## config.mk

```make
export PLATFORM = asap7
export DESIGN_NAME = clk_div_ctrl
export DESIGN_NICKNAME = d
export VERILOG_FILES = /design/src/rtl/clk_div_ctrl.sv
export SDC_FILE = /design/constraint.sdc
export NUM_CORES = 1
export LEC_CHECK = 0
export BUFFER_PORTS_ARGS = -buffer_cell BUFx2_ASAP7_75t_R
export CORE_MARGIN = 3
export CORE_UTILIZATION = 55
export CORNER = WC
export CTS_BUF_LIST = BUFx4_ASAP7_75t_R
export CTS_CLUSTER_DIAMETER = 25
export DETAILED_ROUTE_END_ITERATION = 10
export HOLD_SLACK_MARGIN = 15.0
export PLACE_DENSITY = 0.84
export SLEW_MARGIN = 20
export SYNTH_ARGS = -nofsm -noshare
export SYNTH_HDL_FRONTEND = slang
export SYNTH_SLANG_ARGS = --single-unit
```

## constraint.sdc

```tcl
# times in ps, capacitances in fF
create_clock -name clk -period 881 [get_ports clk]
set_clock_uncertainty 5 [all_clocks]
set_input_delay 44.05 -clock clk [delete_from_list [all_inputs] [get_ports clk]]
set_output_delay 44.05 -clock clk [all_outputs]
set_load 3 [all_outputs]
```

## src/rtl/clk_div_ctrl.sv

```systemverilog
// clk_div_ctrl: run-time divide-ratio controller; starts, stops and switches ratio only on period wraps
module clk_div_ctrl #(
  parameter int CNT_W       = 16,
  parameter int DEFAULT_DIV = 100
) (
  input  logic             clk,
  input  logic             rst_n,
  input  logic             en,
  input  logic             cfg_valid,
  input  logic [CNT_W-1:0] cfg_div,
  output logic             cfg_ready,
  output logic             cfg_err,
  output logic             out_clk,
  output logic             tick,
  output logic             busy,
  output logic [CNT_W-1:0] cur_div
);
  typedef enum logic [1:0] {IDLE, RUN, STOP} state_t;
  state_t state;
  logic [CNT_W-1:0] cnt, div_q, pend_div, half;
  logic pend_valid, wrap, xfer, bad;
  assign half      = div_q >> 1;
  assign wrap      = (state != IDLE) && (cnt == div_q - 1'b1);
  assign xfer      = cfg_valid && !pend_valid;
  assign bad       = cfg_div < CNT_W'(2);
  assign cfg_ready = !pend_valid;
  assign busy      = state != IDLE;
  assign cur_div   = div_q;
  always_ff @(posedge clk or negedge rst_n) begin
    if (!rst_n) begin
      state      <= IDLE;
      cnt        <= '0;
      div_q      <= CNT_W'(DEFAULT_DIV);
      pend_div   <= '0;
      pend_valid <= 1'b0;
      out_clk    <= 1'b0;
      tick       <= 1'b0;
      cfg_err    <= 1'b0;
    end else begin
      tick    <= wrap;
      cfg_err <= xfer && bad;
      if (state == IDLE) begin
        cnt     <= '0;
        out_clk <= 1'b0;
        if (en) state <= RUN;
      end else begin
        out_clk <= cnt < half;
        cnt     <= wrap ? '0 : cnt + 1'b1;
        if (state == RUN) begin
          if (!en) state <= STOP;
        end else
          state <= en ? RUN : wrap ? IDLE : STOP;
      end
      // pend_valid is still 0 on an acceptance edge, so a ratio taken at a wrap waits for the next one
      if (wrap && pend_valid) begin
        div_q      <= pend_div;
        pend_valid <= 1'b0;
      end
      if (xfer && !bad) begin
        if (state == IDLE) div_q <= cfg_div;
        else begin
          pend_div   <= cfg_div;
          pend_valid <= 1'b1;
        end
      end
    end
  end
endmodule
```

=== Word level (Yosys, flattened, before mapping) ===
Cells that the tools add are included.

* Input port bits: 20
* Register bits: 54
* Word-level logic and storage cells: 43
* Output and inout port bits: 21

* Muxes and demuxes: 15
* Add/sub/neg operators: 2
* Bitwise operators: 1
* Reductions and logical operators: 11
* Eq/ne operators: 4
* Order comparisons: 2

{| class="wikitable"
|+ Operators with widths
! cell !! number
|-
| 16-bit 2-to-1 mux || 5
|-
| 16-bit by 1-bit adder with 16-bit output (second input constant) || 1
|-
| 16-bit equality test || 1
|-
| 16-bit by 15-bit < comparator with 1-bit output || 1
|-
| 16-bit by 2-bit < comparator with 1-bit output (second input constant) || 1
|-
| 16-bit by 1-bit subtractor with 16-bit output (second input constant) || 1
|-
| 2-bit 2-to-1 mux || 6
|-
| 1-bit logical AND || 5
|-
| 1-bit 2-to-1 mux || 4
|-
| 2-bit AND reduction || 2
|-
| 3-bit inequality test (second input constant) || 1
|-
| 2-bit by 1-bit equality test with 1-bit output (second input constant) || 1
|-
| 1-bit logical NOT || 2
|-
| 2-bit logical NOT || 1
|-
| 2-bit inequality test (second input constant) || 1
|-
| 2-bit nonzero test || 1
|-
| 1-bit inverter || 1
|}

=== Longest topological paths before layout ===
Gate-level depths: netlist of the first run.

* Depth after elaboration: 7
* Mapped depth: 10
* Depth with buffers taken out: 8

=== Worst setup path after synthesis of the first run ===
OpenSTA, ideal clock, no wires.

* Path kind: reg2reg
* Start point: register div_q[3], in the netlist cur_div[3]
* End point: register div_q[12], in the netlist cur_div[12]
* Cell stages (with the launch flop): 10
* Buffers on the path: 1
* Clock period less this slack: 627.6 ps
* Setup time: 38.6 ps
* Slack: 253.4 ps
* Data required time: 837.4 ps
* Arrival time: 584.0 ps
* Path through: DFFASRHQNx1 > AND5x2 > AND5x2 > AND5x1 > AO21x1 > AND5x2 > AND5x2 > NOR2x2 > BUFx12f > AOI21x1

* Cells in the longest elaborated chain, start to end: 7

{| class="wikitable"
|+ RTL lines
! what !! RTL line !! RTL
|-
| start: declaration || 20 || <nowiki>logic [CNT_W-1:0] cnt, div_q, pend_div, half;</nowiki>
|-
| start signal: assignment || 33 || <nowiki>div_q <= CNT_W'(DEFAULT_DIV);</nowiki>
|-
| start signal: assignment || 56 || <nowiki>div_q <= pend_div;</nowiki>
|-
| start signal: assignment || 60 || <nowiki>if (state == IDLE) div_q <= cfg_div;</nowiki>
|-
| 16-bit by 1-bit subtractor with 16-bit output * || 23 || <nowiki>assign wrap = (state != IDLE) && (cnt == div_q - 1'b1);</nowiki>
|-
| 16-bit equality test * || 23 ||
|-
| 1-bit logical AND * || 23 ||
|-
| 1-bit logical AND * || 55 || <nowiki>if (wrap && pend_valid) begin</nowiki>
|-
| 16-bit 2-to-1 mux * || 55 ||
|-
| 16-bit 2-to-1 mux || 60 ||
|-
| 16-bit 2-to-1 mux * || 59 || <nowiki>if (xfer && !bad) begin</nowiki>
|}

Mark *: on every way between the ends. The rest lies on a longest branch, timed or not.
A chain may end at the register's enable or synchronous reset.

=== Worst setup path after layout of the first run ===
* Start point: register div_q[0], in the netlist cur_div[0]
* End point: register div_q[4], in the netlist cur_div[4]

The elaborated chain is that of the path after synthesis.

==> run summary, run 1 <==
Dividing total power by cell area gives a power density of 1410 nW/um^2. The maximum number of pins on one net before global-route repair was 50; the switching portion of total power was 29.9%. Summing the sequential cell areas from Yosys gives 37.9% of the chip area. Dominant combinational cell family by area after synthesis: simple AND/OR/NAND/NOR gates. The logs give 743 nW for the total leakage power and 0 for the antenna diode count. In this run the clock root is driven by a BUFx4.

The via count of the first global-routing pass was 3525; the initial core utilization was 57.9%. Half-perimeter wire length of the detailed placement result: 807 um. The logs give 61.9 uW for the internal power summed over all cells and 0 for the final routed DRC violation total. The run gives 0 as the final count of pins violating max slew. Counting flops and latches in the post-synthesis netlist gives 54. For this block, the routed nets add up to 1.05 mm of wire.

The chip width is 15.9 um, and the worst reg-to-reg path cell count is 8. The number of instances in the synthesized netlist is 384. The synthesized netlist devotes 20.9% of its cell area to compound gates. The max capacitance violation total was 0. After synthesis, the cell types taking the most area are DFFASRHQNx1, OA21x2, NAND2x1. The worst ir drop on vdd was 0.618 mV; the adder-cell share of the synthesized area was 0.485%.

TritonCTS built the clock tree. Once placement completed, the tool counted placed cells totaling 525. The tools report the endpoint of the worst hold-timing path as cfg_err. Combinational cells account for 15.3% of the total power. The area taken by multi-input logic gates was 29.7 um^2. The tools report the number of DRC violations after detailed-routing iteration 0 as 102. Port buffering added 40 buffers. Worst-case headroom to the max-slew limit: 28.9%.

The library cell used most frequently in the layout, excluding fill and tap cells, is BUFx2. Counting every sink on the clock net gives 54. STA classifies the critical path startpoint as a flop. In this run the power spent charging and discharging nets is 26.7 uW.

The type of the worst setup path was flop to flop. Post-CTS timing repair inserted 0 buffers for setup. The logs give 5.04% for the aggregate global-route resource usage and 86 ps for the clock latency at the later pin of the worst-skew pair.

The synthesized design devotes to its leading area cell type 37.9% of total area. The top fanout value on the critical path was 17. Warning count from the yosys run: 1. The tools report the relative contribution of sequential cells to total power as 52.8%. From bottom edge to top edge, the die measures 15.9 um. In this run the deepest clock path goes through 2 buffers. The count of unique library cells instantiated by Yosys was 35; the number of rows in the core area was 35.

After clock tree synthesis, the clock-pin slew on the worst setup and hold paths is 46 ps. In this run the mean area of a mapped cell was 0.141 um^2. The worst hold path begins at cfg_valid. The cell area that synthesis handed to floorplanning was 54.1 um^2. The top cell types in the final layout, fill and taps aside, are BUFx2, OA21x2, NAND2x1.

Once layout is complete, the cells apart from fillers number 574. The clock network is responsible for 31.9% of the overall power. The worst register-to-register path has a setup slack of 169 ps. Remaining antenna violation count: 0. The final critical-path share of the clock period is 80.8%, and the actual transition at the worst max-transition pin is 227 ps.

Setup repair after global routing left no endpoint under its margin. The flow ran to the end, and the final reports show no timing, DRC or antenna violations. Summing the areas of all and, or, nand and nor instances in the mapped netlist gives 26.5% of the synthesized area. In this run, CTS created clock tree buffers numbering 5. The run gives 0 as the number of hold-slack violations in the final timing report. The floorplan die area is 253 um^2, and the iteration count of the initial detailed-routing pass is 4. Top flip-flop cell by instance count after synthesis: DFFASRHQNx1.

STA puts the critical path data arrival time at 760 ps. The final layout contains 523 nets. Derived from the worst setup path, the maximum achievable clock frequency is 1.40 GHz. Dividing the detail-routed via count by the number of cells gives 6.83. The worst flop-to-flop path endpoint is cur_div[4]. The routed wire length per instance is 1.83 um.

The minimum period implied by the final worst setup slack is 712 ps, and the count of endpoints failing setup in the final report is 0. The area taken by flip-flops and latches came out at 20.5 um^2. The core area was 93.4 um^2; the routability congestion estimate was 0.555. After filler insertion, the fill cell instance count of the layout stands at 473. For the count of boundary I/O pins, the log shows 41. The endpoint type of the worst setup path is a flop. Relative to the synthesized area, the layout overhead comes to 17.2%. After Yosys synthesis, XOR and XNOR cells account for 7.12% of the synthesized area. The H-tree was split into 2 levels. The worst hold path was traced through 4 stages. The biggest area contributor in the post-synthesis netlist is DFFASRHQNx1. STA puts the critical path data required time at 929 ps. The ratio of cells with drive above 1 in the final layout was 41.7%; the remaining global-route overflow was 0.

In the final timing run, aggregate negative setup slack is 0 ps. Of all flip-flops after synthesis, the portion carrying an async set or reset was 100%. The first global-routing pass estimated 1.72 mm of wire. The worst register-to-register path begins at cur_div[0].

The routed layout has 3922 vias. Worst hold-check path type: input pin to flop.
Yosys cell counts (all sizes together) (7+ instances only):
| master | instances |
|---|---|
| XNOR2 | 15 |
| INV | 33 |
| AOI21 | 18 |
| OR2 | 7 |
| XOR2 | 9 |
| AND3 | 16 |
| DFFASRHQN | 54 |
| OR3 | 8 |
| AND5 | 12 |
| AND4 | 20 |
| OA211 | 12 |
| OA21 | 56 |
| NAND2 | 56 |
| BUF | 28 |
registers in the layout, indices dropped and copies added (netlist names):
register and count:
cnt 16, cur_div 16, pend_div 16, state 2, cfg_err 1, out_clk 1, pend_valid 1, tick 1
power by group through the flow:
stage	combinational (mW)	clock [mW]	sequential (mW)
2_1_floorplan	0.00987	0	0.0468
3_3_place_gp	0.0106	0	0.0486
3_5_place_dp	0.0112	0	0.0486
4_1_cts	0.0135	0.0291	0.0471
5_1_grt	0.0144	0.0306	0.0473
6_report	0.0136	0.0285	0.0472
stage by stage:
step                      power (mW)  instance area, um^2  hold WS, ps  util (%)  setup slack, ps
after CTS                     0.0897                 63.4         22.0      67.9              174
after floorplan               0.0566                 56.4        -3.79         -              253
after global placement        0.0592                 59.3         48.2      63.5              193
final                         0.0894                 63.4         22.8      67.9              169
after global routing          0.0923                 63.4         19.4      67.9              146
after detailed placement      0.0598                 59.6         49.0      63.9              183
how the worst max path moves through the flow:
stage,to,slack [ps],cells past startpoint,start
5_1_grt,cur_div[4],146,8,cur_div[0]
2_1_floorplan,cur_div[12],253,9,cur_div[3]
3_3_place_gp,cur_div[3],193,8,cur_div[0]
6_report,cur_div[4],169,8,cur_div[0]
4_1_cts,cur_div[14],174,8,cur_div[0]
3_5_place_dp,cur_div[0],183,8,cur_div[0]
per-layer routing:
layer	routed length, um	global-route usage (%)	up-vias
M5	21	0.938	2
M2	396	11.0	2151
M7	0	0	-
M3	513	10.1	220
M4	119	2.38	24
M1	-	-	1525
M6	0	0	0
critical path: stages, from the launching register on:
cell,delay (ps)
DFFASRHQNx1,131
AND5x2,97
AND5x2,76
AND5x1,64
AO21x1,30
AND5x2,53
AND5x2,102
NOR2x2,83
AOI21x1,32
timing repair:
action	in CTS	in global routing
endpoints found under the hold margin	38	0
gates resized for setup	0	0
endpoints found under the setup margin	0	0
hold buffers	41	0
kinds of logic (layout without fill, tap and decap cells):
kind of cell	after synthesis	count (layout)
xor+xnor	24	24
flops	54	54
fa+ha+maj	2	2
simple gates	140	140
compound gates	102	102
other cells	1	54
buf+inv	61	128
final cells by class:
type                       count  share of cell area (%)
sequential                    54                    32.3
tap                           70                    3.22
clock inverter                 2                   0.253
clock buffer                   6                   0.966
timing repair buffer          87                    10.3
tie                           54                    3.73
multi-input combinational    268                    46.9
inverter                      33                    2.28
No activity file was read; power rests on OpenSTA's default activity.
==> run 2: changes to the inputs <==
==> constraint.sdc (replaced) <==
# times in ps, capacitances in fF
create_clock -name clk -period 700 [get_ports clk]
set_clock_uncertainty 5 [all_clocks]
set_input_delay 35 -clock clk [delete_from_list [all_inputs] [get_ports clk]]
set_output_delay 35 -clock clk [all_outputs]
set_load 3 [all_outputs]
==> run 2 against run 1 <==
Core utilization is 0.92 points higher. Critical endpoint is now cnt[15]. Final area grew 1.4%. Global-route usage rose by 0.096 points.
==> run summary, run 2 (synthesized netlist as in run 1, its figures left out) <==
The flow ran to the end, and the final reports show no timing, DRC or antenna violations. The logs give 68 ps for the internal reg-to-reg setup slack and 3633 for the via count of the first global-routing pass. The setup total negative slack was 0 ps; the layout-stage area growth over the synthesis result was 18.8%. The post-cts repair resize count was 0; the minimum period implied by the final worst setup slack was 632 ps. The worst hold-check path type was input pin to flop.

For the initial core utilization, the log shows 57.9%. Derived from the worst setup path, the maximum achievable clock frequency is 1.58 GHz. The root buffer cell was BUFx4.

The endpoint type of the worst setup path is a flop. After clock tree synthesis, the clock-pin slew on the worst setup and hold paths is 44 ps. The floorplan step set the die width to 15.9 um. The placed instances occupy a cell area of 60.3 um^2.

The number of DRC violations after detailed-routing iteration 0 was 96; the number of port buffers was 40. At the pin with the least slew margin, the transition time is 198 ps. 41 I/O pins were placed. Setup repair after global routing left no endpoint under its margin.

Along the worst hold path, the cell count comes to 4. Counting along the longest clock path gives a buffer depth of 2. The max capacitance violation total came out at 0. The floorplan step defined a die boundary enclosing 253 um^2. The core area is 93.4 um^2, and the die span in y is 15.9 um. The CTS sink count came out at 54. For the data arrival time at the worst-slack endpoint, the log shows 687 ps.

After detailed routing, the number of remaining DRC violations is 0. The number of rows in the core area came out at 35. The worst setup path is launched from a flop. For hold timing, the worst endpoint is state[0]. The post-layout net count came out at 537.

In this run the number of H-tree levels came out at 2. At the worst endpoint, the required time is 754 ps. TritonCTS built the clock tree. The ratio of cells with drive above 1 in the final layout was 43.2%. The aggregate routed wire length came out at 1.08 mm. The top fanout value on the critical path came out at 6.

The worst flop-to-flop path endpoint was cnt[15]. The remaining global-route overflow was 0. The tools report the launch point of the worst reg-to-reg path as cnt[3].

Dividing the detail-routed via count by the number of cells gives 6.77. The antenna diode count came out at 0. In the layout the commonest cells are BUFx2, OA21x2, NAND2x1. Dividing the final minimum period by the clock period gives 90.3%. The worst-case IR drop observed on VDD is 0.848 mV. The aggregate global-route resource usage came out at 5.14%. The critical path is of the flop to flop type.

Routability congestion estimate: 0.580. Detailed placement ended at an HPWL of 806 um. The number of buffers inserted during clock tree synthesis was 5.

Leaving out fill and tap cells, the most frequent cell in the layout is BUFx2. The startpoint identified for the worst hold timing path is en. The clock latency at the later pin of the worst-skew pair came out at 87 ps. The first global-routing pass estimated 1.73 mm of wire. In this run the tightest slew margin relative to its limit is 38.2%.

For the final count of pins violating max slew, the log shows 0. Once detail routing completed, the nets flagged for antenna violations numbered 0. For this design the ratio of total power to cell area is 1760 nW/um^2. For this block, the via count after detailed routing is 3982.

Dividing the detail-routed wire length by the instance count gives 1.83 um. The maximum number of pins on one net before global-route repair is 50, and the count of endpoints failing setup in the final report is 0. The tools report the number of hold-slack violations in the final timing report as 0. For the iteration count of the initial detailed-routing pass, the log shows 4. In this run the static leakage power is 769 nW. The tools report the final instance area as 64.3 um^2. Measured in cells, the most critical reg-to-reg path has a length of 8.
run 2: cell type report:
type	instances	area, um^2
Clock buffer	6	0.612
Clock inverter	2	0.160
Fill cell	477	29.1
Inverter	33	1.44
Multi-Input combinational cell	268	29.7
Sequential cell	54	20.5
Tap cell	70	2.04
Tie cell	54	2.36
Timing Repair Buffer	101	7.42
run 2: repair_timing:
item / in CTS / in global routing
setup buffers: 0 / 0
endpoints found under the hold margin: 48 / 0
hold buffers: 43 / 0
run 2: worst max-delay path, cell delays in order (launching register included):
cell and delay, ps:
DFFASRHQNx1 125, OR5x1 97, OR3x1 69, OR4x1 81
OR3x1 65, OR2x2 48, OR3x1 53, XNOR2x2 48
NOR2x2 14
run 2: through the flow:
step / setup WS, ps / utilization (%) / hold slack, ps / power [mW] / instances
final: 68.0 / 68.8 / 18.8 / 0.113 / 588
after global routing: 55.5 / 68.8 / 18.2 / 0.116 / 588
after CTS: 71.2 / 68.8 / 17.3 / 0.113 / 588
after detailed placement: 73.4 / 64.6 / 40.0 / 0.0756 / 537
after global placement: 85.2 / 64.6 / 39.3 / 0.0753 / 537
after floorplan: 72.4 / - / -12.8 / 0.0711 / 437
run 2: worst max-delay path by stage:
stage | startpoint | end | slack (ps) | cells after the start
floorplan | cur_div[3] | cur_div[12] | 72 | 9
detailed placement | cnt[3] | cnt[15] | 73 | 8
global placement | cnt[3] | cnt[15] | 85 | 8
global route | cur_div[0] | cnt[13] | 56 | 7
finish | cnt[3] | cnt[15] | 68 | 8
CTS | cnt[3] | cnt[15] | 71 | 8
run 2: where the power goes:
group          total (mW)  internal [mW]  switching [mW]
registers          0.0573         0.0562        0.000945
clock network      0.0359         0.0132          0.0226
logic              0.0198        0.00889          0.0103
run 2: metal layers:
metal	GRT usage, %	vias to the layer above	wire length, um	part of all wire [%]
M1	-	1553	-	-
M7	0	-	0	0
M3	10.5	224	536	50
M6	0	0	0	0
M4	2.10	28	142	13
M2	11.3	2177	374	35
M5	0.985	0	23	2.1
==> run 3: changes to the inputs <==
--- a/config.mk
+++ b/config.mk
@@ -13,7 +13,7 @@
 export CTS_CLUSTER_DIAMETER = 25
 export DETAILED_ROUTE_END_ITERATION = 10
 export HOLD_SLACK_MARGIN = 15.0
-export PLACE_DENSITY = 0.84
+export PLACE_DENSITY = 0.77
 export SLEW_MARGIN = 20
 export SYNTH_ARGS = -nofsm -noshare
 export SYNTH_HDL_FRONTEND = slang
==> run 3 against run 2 <==
Worst setup slack worse by 3.1 ps. Critical path depth did not move. Die area unchanged. Critical path type unchanged. Maximum frequency fell by 0.48%. Routed wire length decreased by 1.6%. Critical endpoint unchanged. Sequential share of layout area stayed put. Count of clock-buffer cells in the layout unchanged. Register-to-register slack got worse by 3 ps.
==> run summary, run 3 (synthesized netlist as in run 1, its figures left out) <==
The run finished with clean final reports. At the pin with the least slew margin, the transition time is 189 ps. Combinational logic burns 17.5% of the power. The first detailed-routing pass took 4 iterations. For this design the static power due to leakage is 767 nW.

The tools report the maximum number of pins on one net before global-route repair as 50. Remaining antenna violation count: 0. After detailed placement, the design holds a cell count of 537. The tools report the final worst hold slack as 20.3 ps. Traced cell by cell, the critical path runs through OR5x1 -> OR3x1 -> OR4x1 -> OR3x1 -> OR2x2 -> OR3x1 -> XNOR2x2 -> NOR2x2. Detailed placement ended at an HPWL of 801 um. For the floorplan die area, the log shows 253 um^2.

The tools report the wire length of the first global-routing pass as 1.74 mm. Summing all flip-flop and latch instances after layout gives 20.5 um^2. The wire length the detailed router placed on M2 is 397 um, and the routed wire length per instance is 1.80 um. The die span in y was 15.9 um; the routed wire length on M4 was 114 um.

Among the stages of the critical path, the cell type that occurs most often is OR3x1. The highest metal layer carrying signal wires in the routed design is M5. The area taken by multi-input logic gates was 29.7 um^2; the layout-stage area growth over the synthesis result was 18.8%. The total of fill cells in the finished design was 490.

The largest single stage delay on the critical path is 127 ps. The max capacitance violation total was 0; the relative contribution of sequential cells to total power was 50.7%. The number of DRC violations after detailed-routing iteration 0 came out at 80.

The run gives 0 as the final routed DRC violation total. The worst-case IR drop observed on VDD is 0.882 mV. For the data arrival time at the worst-slack endpoint, the log shows 688 ps. The final critical path takes up 90.7% of the cycle. The clock network burns 31.8% of the power.

The congestion estimate from routability-driven global placement came to 0.579. In this run the tightest slew margin relative to its limit is 41.0%. Setup repair after global routing left no endpoint under its margin. The remaining global-route overflow came out at 0.

For the wire length on M3, the log shows 522 um. Timing would allow up to 1.57 GHz. The slowest library cell on the worst path is DFFASRHQNx1.

After the last flow step, the layout net total stands at 537. For the via count of the first global-routing pass, the log shows 3632. After floorplanning, the core was sized to cover 93.4 um^2. The logs give 5.13% for the aggregate global-route resource usage and 0 ps for the setup total negative slack. From left edge to right edge, the die measures 15.9 um. The ratio of cells with drive above 1 in the final layout was 43.2%; the number of buffers inserted during clock tree synthesis was 5.

The detailed router placed 3898 vias in this run. After clock tree synthesis, the clock-pin slew on the worst setup and hold paths is 45 ps. The end-of-flow core utilization was 68.8%; the number of port buffers was 40.

The number of hold-slack violations in the final timing report is 0. In this run the count of I/O pins placed on the die edge is 41. The top fanout value on the critical path is 6, and the count of placed standard cells in the final layout, fillers left out is 588.

The post-detailed-route via-to-cell ratio is 6.63, and the switching power is 34.0 uW. The floorplan has 35 rows. Wires add up to 1.06 mm. The worst setup path is of the flop to flop kind.

Internal power comes to 78.4 uW. Subtracting the final worst setup slack from the clock period gives 635 ps. The H-tree was split into 2 levels. The final count of pins violating max slew was 0. Clock tree synthesis selected as its root buffer the cell BUFx4. Power spread over the standard cell area amounts to 1760 nW/um^2.

Switching portion of total power: 30.1%. The later pin in the worst-skew pair is clocked with a latency of 85 ps. For this configuration, the core starts out at a cell density of 57.9%.

Worst hold-check path type: input pin to flop. Required time of the critical path: 753 ps. The leading cell type in the layout, fill and taps excluded is BUFx2.

The tools report the startpoint type of the worst setup path as a flop. TritonCTS built the clock tree. The number of antenna diodes in the final layout is 0.

The worst setup path is captured at a flop. Counting along the longest clock path gives a buffer depth of 2. The top cell types in the final layout, fill and taps aside, are BUFx2, OA21x2, NAND2x1. Setup violations remaining at the end of the flow were counted as 0.

For this design, the sink count on the clock tree is 54.
-- run 3: cell counts in the layout (fill, tap and decap cells not counted) --
Identical to the previous run, type by type.
-- run 3: routing by layer --
layer  up-vias  global-route usage [%]
M1        1553                       -
M2        2145                    11.2
M3         175                    10.5
M4          25                    2.10
M5           0                   0.969
M6           0                       0
M7           -                       0
-- run 3: power by group through the flow --
stage          Combinational [mW]  Sequential [mW]  Clock [mW]
5_1_grt                    0.0207           0.0575      0.0383
4_1_cts                    0.0195           0.0574      0.0368
3_5_place_dp               0.0164           0.0592           0
6_report                   0.0198           0.0574      0.0360
2_1_floorplan              0.0123           0.0588           0
3_3_place_gp               0.0162           0.0592           0
-- run 3: stage by stage --
step | setup WS [ps] | total power [mW] | instance area, um^2
3_5_place_dp | 75.9 | 0.0756 | 60.3
2_1_floorplan | 72.4 | 0.0711 | 56.4
5_1_grt | 53.9 | 0.116 | 64.3
4_1_cts | 68.3 | 0.114 | 64.2
3_3_place_gp | 85.1 | 0.0754 | 60.3
6_report | 64.9 | 0.113 | 64.3
-- run 3: worst paths after layout --
check | from | endpoint | slack (ps) | cells past startpoint
hold / removal | en | state[0] | 20 | 4
min in group asynchronous | rst_n | cur_div[2] | 35 | 5
setup reg to reg | cnt[3] | cnt[15] | 65 | 8
hold reg to reg | cur_div[11] | cur_div[11] | 84 | 1
setup / recovery | cnt[3] | cnt[15] | 65 | 8
max in group asynchronous | rst_n | cnt[13] | 564 | 5
-- run 3: layout make-up --
| cell class | count | area share, % |
|---|---|---|
| multi-input combinational | 268 | 46.3 |
| inverter | 33 | 2.25 |
| timing repair buffer | 101 | 11.5 |
| tap | 70 | 3.18 |
| clock buffer | 6 | 0.953 |
| tie | 54 | 3.68 |
| sequential | 54 | 31.9 |
| clock inverter | 2 | 0.250 |
-- run 3: critical path, delay by kind of cell (launching register included) --
family | cells | cell delay (ps)
AND/OR/NAND/NOR | 7 | 426
XOR/XNOR | 1 | 47
flip-flops | 1 | 127
-- run 3: timing repair --
action / 4_1_cts / 5_1_grt
gates resized for setup: 0 / 0
setup buffers: 0 / 0
hold buffers: 42 / 1
setup endpoints to repair: 0 / 0
endpoints found under the hold margin: 48 / 1
